`src/rtl/freq_monitor.sv`:
```
// freq_monitor: periodic sampling, boxcar averaging and debounced window classification of a count word
module freq_monitor #(
  parameter int CNTR_SIZE     = 10,
  parameter int AVG_LOG2      = 2,
  parameter int SAMPLE_PERIOD = 1024,
  parameter int LIMIT_LO      = 100,
  parameter int LIMIT_HI      = 900,
  parameter int DEBOUNCE      = 3
) (
  input  logic                 clk,
  input  logic                 rst,
  input  logic [CNTR_SIZE-1:0] freq,
  input  logic                 alarm_clr,
  output logic                 sample_tick,
  output logic [CNTR_SIZE-1:0] avg,
  output logic                 avg_valid,
  output logic                 in_range,
  output logic                 too_low,
  output logic                 too_high,
  output logic                 alarm
);
  localparam int DEPTH = 1 << AVG_LOG2;
  localparam int PW    = AVG_LOG2 > 0 ? AVG_LOG2 : 1;
  localparam int SW    = CNTR_SIZE + AVG_LOG2;
  localparam int TW    = $clog2(SAMPLE_PERIOD);
  localparam int CW    = $clog2(DEBOUNCE + 1);
  localparam logic [AVG_LOG2:0] FULL = (AVG_LOG2 + 1)'(DEPTH);
  typedef enum logic [1:0] {INIT, OK, LOW, HIGH} state_t;
  logic [TW-1:0]        timer;
  logic [CNTR_SIZE-1:0] smp [2**PW];
  logic [PW-1:0]        wr_ptr;
  logic [SW-1:0]        sum;
  logic [AVG_LOG2:0]    fill, fill_n;
  logic                 tick_d1, tick_d2, eval, sw;
  state_t               state, cand, cls;
  logic [CW-1:0]        cnt, cnt_inc;
  assign sample_tick = timer == TW'(SAMPLE_PERIOD - 1);
  assign fill_n      = fill == FULL ? fill : fill + (AVG_LOG2 + 1)'(1);
  assign eval        = tick_d2 & avg_valid;
  assign cls         = avg < CNTR_SIZE'(LIMIT_LO) ? LOW : avg > CNTR_SIZE'(LIMIT_HI) ? HIGH : OK;
  assign cnt_inc     = cls == cand ? cnt + CW'(1) : CW'(1);
  assign sw          = eval && cls != state && (state == INIT || cnt_inc >= CW'(DEBOUNCE));
  assign in_range    = state == OK;
  assign too_low     = state == LOW;
  assign too_high    = state == HIGH;
  // free-running sample period timer
  always_ff @(posedge clk)
    if (rst) timer <= '0;
    else timer <= sample_tick ? '0 : timer + TW'(1);
  // circular sample buffer with running sum; the oldest sample leaves as the new one enters
  always_ff @(posedge clk)
    if (rst) begin
      for (int i = 0; i < 2**PW; i++) smp[i] <= '0;
      wr_ptr <= '0;
      sum    <= '0;
    end else if (sample_tick) begin
      smp[wr_ptr] <= freq;
      sum         <= sum + SW'(freq) - SW'(smp[wr_ptr]);
      wr_ptr      <= wr_ptr == PW'(DEPTH - 1) ? '0 : wr_ptr + PW'(1);
    end
  // average one cycle after the sample lands; valid once the buffer has been filled
  always_ff @(posedge clk)
    if (rst) begin
      tick_d1   <= 1'b0;
      tick_d2   <= 1'b0;
      avg       <= '0;
      fill      <= '0;
      avg_valid <= 1'b0;
    end else begin
      tick_d1 <= sample_tick;
      tick_d2 <= tick_d1;
      if (tick_d1) begin
        avg       <= CNTR_SIZE'(sum >> AVG_LOG2);
        fill      <= fill_n;
        avg_valid <= fill_n == FULL;
      end
    end
  // debounced classifier and sticky alarm; entry into LOW/HIGH beats a simultaneous clear
  always_ff @(posedge clk)
    if (rst) begin
      state <= INIT;
      cand  <= INIT;
      cnt   <= '0;
      alarm <= 1'b0;
    end else begin
      alarm <= (sw && cls != OK) || (alarm && !alarm_clr);
      if (eval) begin
        cand  <= cls;
        state <= sw ? cls : state;
        cnt   <= (sw || cls == state) ? '0 : cnt_inc;
      end
    end
endmodule

```
`config.mk`:
```
export PLATFORM = asap7
export DESIGN_NAME = freq_monitor
export DESIGN_NICKNAME = d
export VERILOG_FILES = /design/src/rtl/freq_monitor.sv
export SDC_FILE = /design/constraint.sdc
export NUM_CORES = 1
export LEC_CHECK = 0
export ABC_AREA = 1
export BUFFER_PORTS_ARGS = -buffer_cell BUFx4_ASAP7_75t_R
export CORE_MARGIN = 1
export CORE_UTILIZATION = 50
export CORNER = WC
export CTS_BUF_LIST = BUFx4_ASAP7_75t_R
export CTS_CLUSTER_DIAMETER = 20
export DETAILED_ROUTE_END_ITERATION = 8
export GPL_TIMING_DRIVEN = 1
export PLACE_DENSITY = 0.68
export SYNTH_ARGS = -nofsm -noshare
export SYNTH_HDL_FRONTEND = slang
export SYNTH_SLANG_ARGS = --single-unit
export TNS_END_PERCENT = 10
```
`constraint.sdc`:
```
# times in ps, capacitances in fF
create_clock -name clk -period 899 [get_ports clk]
set_input_delay 134.85 -clock clk [delete_from_list [all_inputs] [get_ports clk]]
set_output_delay 134.85 -clock clk [all_outputs]
set_load 2 [all_outputs]
```
==> impl_summary.log, run 1 <==
INFO  metric firstDrtPassIters = 2
INFO  metric status = finished clean
INFO  metric floorplan.rows = 43
INFO  metric die_area = 192 µm²
INFO  metric worst-slew-pin-transition = 249 ps
INFO  metric p_comb_share = 11.1%
INFO  metric postCtsResizedCells = 0
INFO  metric reg2reg_setup_slack = 208 ps
INFO  metric tns = 0 ps
INFO  metric grt_setup_unrepaired = no
INFO  metric upper_clock_frequency_limit = 1450 MHz
INFO  metric setup_violations = 0
INFO  metric yosysWarnings = 1
INFO  metric final_antenna_net_count = 0
INFO  metric ff2ff_path_depth = 12
INFO  metric gp_congestion = 0.542
INFO  metric timing.rr.end = sum[8]
INFO  metric layout-drive-gt1-share = 24.7%
INFO  metric io_pins = 29
INFO  metric worstSkewPairLatency = 95 ps
INFO  metric post_synthesis_average_cell_area = 0.123 µm²
INFO  metric share_of_the_yosys_chip_area_belonging_to_registers = 36.8%
INFO  metric routed_via_density = 6.45
INFO  metric ctsRootBufferMaster = BUFx4_ASAP7_75t_R
INFO  metric grt_pass1_vias = 4110
INFO  metric drc = 0
INFO  metric pwr-share-clk = 29.5%
INFO  metric m3WireLength = 535 µm
INFO  metric place.detailed.hpwl = 881 µm
INFO  metric cp-start-kind = flip-flop
INFO  metric wire_length_of_the_first_global_routing_pass = 1860 µm
INFO  metric drv_slew = 0
INFO  metric m4_wirelength = 61 µm
INFO  metric finish.net_count = 619
INFO  metric dpl_worst_slack = 209 ps
INFO  metric worst_hold_path.num_cells = 1
INFO  metric total_power_divided_by_cell_area = 2050 nW/µm²
INFO  metric max-vdd-ir-drop = 0.909 mV
INFO  metric overall_power_of_the_completed_layout = 156 µW
INFO  metric postCtsSetupRepairBufs = 0
INFO  metric clk_pin_slew_worst_paths = 39 ps
INFO  metric portBuffers = 28
INFO  metric netSwitchingFraction = 24.1%
INFO  metric detail_route.iter0.violations = 58
INFO  metric cts_inserted_buffers = 9
INFO  metric placeableCoreArea = 137 µm²
INFO  metric grt_use_total = 7.44%
INFO  metric synth_fp_nets = 596
INFO  metric post_synth_num_cell_types = 30
INFO  metric required = 969 ps
INFO  metric largest_net_degree_at_the_start_of_global_routing = 27
INFO  metric synthCells = 573
INFO  metric final_core_utilization = 55.2%
INFO  metric whs_endpoint = smp[1][8]
INFO  metric clock-sinks = 89
INFO  metric critPathMaxFanout = 13
INFO  metric worst_hold_path_type = reg2reg
INFO  metric power_switching = 37.5 µW
INFO  metric timing.max_slew.rel_slack = 22.3%
INFO  metric maxCapViolations = 0
INFO  metric cp_data_arrival_time = 761 ps
INFO  metric hold_startpoint = smp[1][8]
INFO  metric post_drt_wl_per_cell = 1.63 µm
INFO  metric route.vias.total = 4417
INFO  metric wl_m2 = 489 µm
INFO  metric initial_utilization = 51.3%
INFO  metric antenna_cells = 0
INFO  metric area_delta_synth_final = 7.47%
INFO  metric cts-htree-levels = 3
INFO  metric finalClockSkew = 6.33 ps
INFO  metric critical_path_class = reg2reg
INFO  metric least_setup_slack_across_all_paths_after_layout = 208 ps
INFO  metric cellLeakagePower = 973 nW
INFO  metric seq_power_share = 59.4%
INFO  metric cell_area_after_placement = 74.4 µm²
INFO  metric fp.dieW = 13.9 µm
INFO  metric cts_hold_repair.buffers = 0
INFO  metric timing.final.crit_share = 76.9%
INFO  metric clockBufferDepth = 2
INFO  metric mappedNetlistArea = 70.5 µm²
INFO  metric postLayoutCellArea = 75.7 µm²
INFO  metric cell_internal_pwr = 117 µW
INFO  metric timing.final.crit_period = 691 ps
INFO  metric wirelength = 1120 µm
INFO  metric dieHeight = 13.9 µm
INFO  metric uppermost_layer_routed = M5
INFO  metric synth_seq_cells = 89
INFO  metric worstSetupEndpointType = flip-flop
INFO  metric grt_remaining_overflow = 0
INFO  metric tritoncts = built
INFO  metric final_hold_viol_count = 0
worst max path at each step:
stage	cells after the start	from	endpoint
floorplan	13	flip-flop	sum[8]
global placement	12	flip-flop	sum[8]
detailed placement	12	flip-flop	sum[8]
CTS	12	flip-flop	sum[8]
global route	12	flip-flop	sum[8]
finish	12	flip-flop	sum[8]
routing by layer:
| metal | track usage [%] | vias up |
|---|---|---|
| M1 | - | 1851 |
| M2 | 17.2 | 2396 |
| M3 | 14.3 | 144 |
| M4 | 2.05 | 26 |
| M5 | 2.95 | 0 |
| M6 | 0 | 0 |
| M7 | 0 | - |
metrics by stage:
step / cells / hold slack (ps)
after CTS: 685 / 76.5
final: 685 / 79.2
after floorplan: 573 / 74.9
after global placement: 671 / 78.9
after global routing: 685 / 70.9
after detailed placement: 671 / 78.7
sequential cells by signal, summed over array words and instances (netlist names), 2 cells and up, named ones only:
signal,flops
cnt,2
avg,10
sum,12
cand,2
state,2
timer,10
fill,3
wr_ptr,2
smp,40
power groups by stage:
stage               Combinational, mW  Sequential, mW  Clock (mW)
finish                         0.0173          0.0924      0.0459
CTS                            0.0174          0.0924      0.0468
detailed placement             0.0174          0.0963           0
global route                   0.0182          0.0923      0.0496
global placement               0.0173          0.0963           0
floorplan                      0.0150          0.0963           0
final cells by class:
class | count | area [µm²]
fill | 741 | 61.6
multi-input combinational | 360 | 38.3
sequential | 89 | 26.0
inverter | 104 | 4.58
timing repair buffer | 32 | 3.15
tap | 86 | 2.51
clock buffer | 10 | 1.02
clock inverter | 4 | 0.277
worst max-delay path, stage by stage (launching register included):
cell	delay [ps]
DFFHQNx1_ASAP7_75t_R	86
INVx1_ASAP7_75t_R	62
BUFx2_ASAP7_75t_R	74
AO21x1_ASAP7_75t_R	42
NAND2x1_ASAP7_75t_R	19
FAx1_ASAP7_75t_R	90
XNOR2x2_ASAP7_75t_R	82
OR3x1_ASAP7_75t_R	50
NAND2x1_ASAP7_75t_R	23
AO21x1_ASAP7_75t_R	43
AO21x1_ASAP7_75t_R	34
XOR2x2_ASAP7_75t_R	42
OAI22x1_ASAP7_75t_R	20
kinds of logic after synthesis:
logic type | share of synthesized area [%]
xor+xnor | 4.78
flops | 36.8
simple gates | 20.8
fa+ha+maj | 3.27
compound gates | 25.4
buf+inv | 8.90
cell usage in the layout, fill, tap and decap left out, drive strengths merged:
cell	instances
AND2	23
NOR2	54
BUF	42
XOR2	14
OA21	29
NAND2	45
NAND3	3
DFFHQN	89
INV	108
AO21	86
OAI21	13
XNOR2	7
MAJ	2
OR2	3
AOI221	1
OR3	7
AOI21	24
OR4	1
AO22	8
AND4	1
FA	10
OAI22	12
AND3	16
NOR3	1
cells in the mapped netlist (all sizes together):
cell | count | area [µm²]
XNOR2 | 7 | 1.12
AND3 | 16 | 1.40
XOR2 | 14 | 2.25
NAND3 | 3 | 0.481
AND4 | 1 | 0.102
INV | 104 | 4.58
OA21 | 29 | 2.96
OR2 | 3 | 0.262
NOR3 | 1 | 0.160
DFFHQN | 89 | 26.0
NOR2 | 54 | 4.96
FA | 10 | 2.04
AOI221 | 1 | 0.204
OAI22 | 12 | 1.75
OAI21 | 13 | 1.52
AO21 | 86 | 7.52
AND2 | 23 | 2.07
OR4 | 1 | 0.102
AOI21 | 24 | 2.80
MAJ | 2 | 0.262
NAND2 | 45 | 4.52
BUF | 20 | 1.69
AO22 | 8 | 1.17
OR3 | 7 | 0.612
Power figures use the tool's default switching activity.
==> run 2: changes to the inputs <==
--- a/config.mk
+++ b/config.mk
@@ -14,7 +14,7 @@
 export CTS_CLUSTER_DIAMETER = 20
 export DETAILED_ROUTE_END_ITERATION = 8
 export GPL_TIMING_DRIVEN = 1
-export PLACE_DENSITY = 0.68
+export PLACE_DENSITY = 0.71
 export SYNTH_ARGS = -nofsm -noshare
 export SYNTH_HDL_FRONTEND = slang
 export SYNTH_SLANG_ARGS = --single-unit
==> constraint.sdc (replaced) <==
# times in ps, capacitances in fF
create_clock -name clk -period 630 [get_ports clk]
set_input_delay 94.5 -clock clk [delete_from_list [all_inputs] [get_ports clk]]
set_output_delay 94.5 -clock clk [all_outputs]
set_load 2 [all_outputs]
==> impl_summary.log, run 2 (synthesized netlist as in run 1, its figures left out) <==
INFO  metric status = finished with violations
INFO  metric violated_checks = setup timing
INFO  metric grt_remaining_overflow = 0 (unchanged)
INFO  metric antenna_cells = 0 (unchanged)
INFO  metric clk_pin_slew_worst_paths = 40 ps (about the same)
INFO  metric crit_top_cell = AO21x1_ASAP7_75t_R
INFO  metric m3WireLength = 555 µm (+3.7%)
INFO  metric placeableCoreArea = 137 µm² (unchanged)
INFO  metric finish.net_count = 651 (+5.2%)
INFO  metric worst_hold_path.num_cells = 3 (+2)
INFO  metric critical_path_class = reg2reg
INFO  metric leading_cell_type_in_the_layout_fill_and_taps_excluded = INVx1_ASAP7_75t_R
INFO  metric critical_path_s_slowest_cell = DFFHQNx1_ASAP7_75t_R
INFO  metric grt_pass1_vias = 4364 (+6.2%)
INFO  metric detail_route.iter0.violations = 65 (+12%)
INFO  metric max-vdd-ir-drop = 1.20 mV (+32%)
INFO  metric timing.final.crit_period = 645 ps (-46.3 ps)
INFO  metric m4_wirelength = 63 µm (+3.3%)
INFO  metric max_flop_register = smp
INFO  metric cp_num_cells = 13 (+1)
INFO  metric upper_clock_frequency_limit = 1550 MHz (+7.2%)
INFO  metric setup_violations = 4 (+4)
INFO  metric fillerInstances = 733 (-1.1%)
INFO  metric dieHeight = 13.9 µm (unchanged)
INFO  metric portBuffers = 28 (unchanged)
INFO  metric clock-sinks = 89 (unchanged)
INFO  metric floorplan.rows = 43 (unchanged)
INFO  metric timing.final.crit_share = 102% (+25 points)
INFO  metric layout_common_cells = INVx1_ASAP7_75t_R (101), DFFHQNx1_ASAP7_75t_R (89), AO21x1_ASAP7_75t_R (86)
INFO  metric die_area = 192 µm² (unchanged)
INFO  metric clockBufferDepth = 2 (unchanged)
INFO  metric instances_no_fill = 719 (+5.0%)
INFO  metric grt_setup_unrepaired = yes
INFO  metric ff2ff_path_depth = 13 (+1)
INFO  metric reg.largest.list = smp x40, sum x12
INFO  metric worstSkewPairLatency = 96 ps (about the same)
INFO  metric gp_congestion = 0.548 (+1.2%)
INFO  metric cellLeakagePower = 1040 nW (+7.2%)
INFO  metric required = 703 ps (-266 ps)
INFO  metric final_core_utilization = 57.3% (+2.1 points)
INFO  metric dpl_worst_slack = -22.0 ps (-231 ps)
INFO  metric critPathMaxFanout = 4 (-9)
INFO  metric drv_slew = 0 (unchanged)
INFO  metric wirelength = 1140 µm (+2.1%)
INFO  metric wire_length_of_the_first_global_routing_pass = 1920 µm (+3.2%)
INFO  metric routed_via_density = 6.33 (-1.8%)
INFO  metric slowest_delay = 103 ps (+13 ps)
INFO  metric worst_hold_path_type = in2reg
INFO  metric finalClockSkew = 7.06 ps (+0.737 ps)
INFO  metric cp-start-kind = flip-flop
INFO  metric worst-slew-pin-transition = 196 ps (-52.3 ps)
INFO  metric final_hold_viol_count = 0 (unchanged)
INFO  metric timing.max_slew.rel_slack = 38.7% (+16 points)
INFO  metric cts-htree-levels = 3 (unchanged)
INFO  metric route.vias.total = 4553 (+3.1%)
INFO  metric drc = 0 (unchanged)
INFO  metric place.detailed.hpwl = 899 µm (+2.1%)
INFO  metric final_antenna_net_count = 0 (unchanged)
INFO  metric grt_use_total = 7.56% (+0.12 points)
INFO  metric post-place-cells = 693 (+3.3%)
INFO  metric wl_m2 = 491 µm (+0.41%)
INFO  metric layout-drive-gt1-share = 28.9% (+4.2 points)
INFO  metric worst_hold_slack = 40.1 ps (-39.0 ps)
INFO  metric maxCapViolations = 0 (unchanged)
INFO  metric tritoncts = built
INFO  metric crit_path_cell_trace = BUFx3 > AO21x1 > AO21x1 > NAND2x1 > FAx1 > AND2x2 > OR2x2 > OR3x1 > NAND2x1 > AO21x1 > AO21x1 > XOR2x2 > OAI22x1
INFO  metric initial_utilization = 51.3% (unchanged)
INFO  metric cp_data_arrival_time = 718 ps (-43 ps)
INFO  metric cts_hold_repair.buffers = 0 (unchanged)
INFO  metric io_pins = 29 (unchanged)
INFO  metric largest_net_degree_at_the_start_of_global_routing = 19 (-30%)
INFO  metric path_delay_family = simple AND/OR/NAND/NOR gates
INFO  metric critPathBufInv = 1 (-1)
INFO  metric ctsRootBufferMaster = BUFx4_ASAP7_75t_R
INFO  metric post_drt_wl_per_cell = 1.59 µm (-2.8%)
INFO  metric worstSetupEndpointType = flip-flop
INFO  metric total_power_divided_by_cell_area = 2900 nW/µm² (+41%)
INFO  metric firstDrtPassIters = 3 (+1)
INFO  metric area_delta_synth_final = 11.6%
INFO  metric cell_area_after_placement = 76.4 µm² (+2.6%)
INFO  metric least_setup_slack_across_all_paths_after_layout = -15.0 ps (-223 ps)
INFO  metric flip_flop_count_of_the_largest_register_after_layout = 40 (unchanged)
INFO  metric postLayoutCellArea = 78.7 µm² (+3.9%)
INFO  metric fp.dieW = 13.9 µm (unchanged)
INFO  metric cts_inserted_buffers = 9 (unchanged)
## run 2: cell count changes in the layout (fill, tap and decap cells not counted), sizes merged
cell / previous run / this run
BUF: 42 / 73
INV: 108 / 111
## run 2: stage by stage
| stage | setup TNS (ps) | power, mW |
|---|---|---|
| finish | -37.3 | 0.228 |
| global route | -196 | 0.234 |
| CTS | -25.4 | 0.228 |
| detailed placement | -42.4 | 0.163 |
| global placement | -11.6 | 0.163 |
| floorplan | -65.3 | 0.158 |
## run 2: cell type report
type                            count  area (µm²)  area share (%)
Multi-Input combinational cell    360        38.3            48.6
Inverter                          104        4.59            5.84
Clock inverter                      7       0.569           0.723
Clock buffer                        9       0.919            1.17
Tap cell                           86        2.51            3.19
Sequential cell                    89        26.0            33.0
Timing Repair Buffer               64        5.89            7.49
## run 2: report_power, final
part	leakage (nW)	switching (mW)	internal [mW]	total, mW
Clock	23.7	0.0455	0.0243	0.0699
Combinational	796	0.0124	0.0133	0.0265
Sequential	223	0.000359	0.131	0.132
## run 2: final timing paths
check / startpoint / to / slack [ps]
min reg2reg: smp[1][3] / smp[1][3] / 78
max reg2reg: flip-flop / sum[8] / -15
max: flip-flop / sum[8] / -15
min: alarm_clr / alarm / 40
## run 2: per-layer routing
metal  track usage, %  part of all wire [%]
M5               2.70                   2.6
M4               1.72                   5.5
M3               15.1                    49
M2               17.3                    43
M6                  0                     0
M7                  0                     0
## run 2: worst register-to-register path, delay by kind of cell, from the launching register on
family,cells,stage delay [ps]
compound gates,5,166
buf+inv,1,41
flops,1,103
simple gates,5,182
xor+xnor,1,44
fa+ha+maj,1,88
## run 2: repair_timing
item | 4_1_cts | 5_1_grt
setup endpoints to repair | 7 | 8
setup buffers | 2 | 8
pin swaps | 3 | 9
gates resized for setup | 0 | 1
hold endpoints to repair | 0 | 0
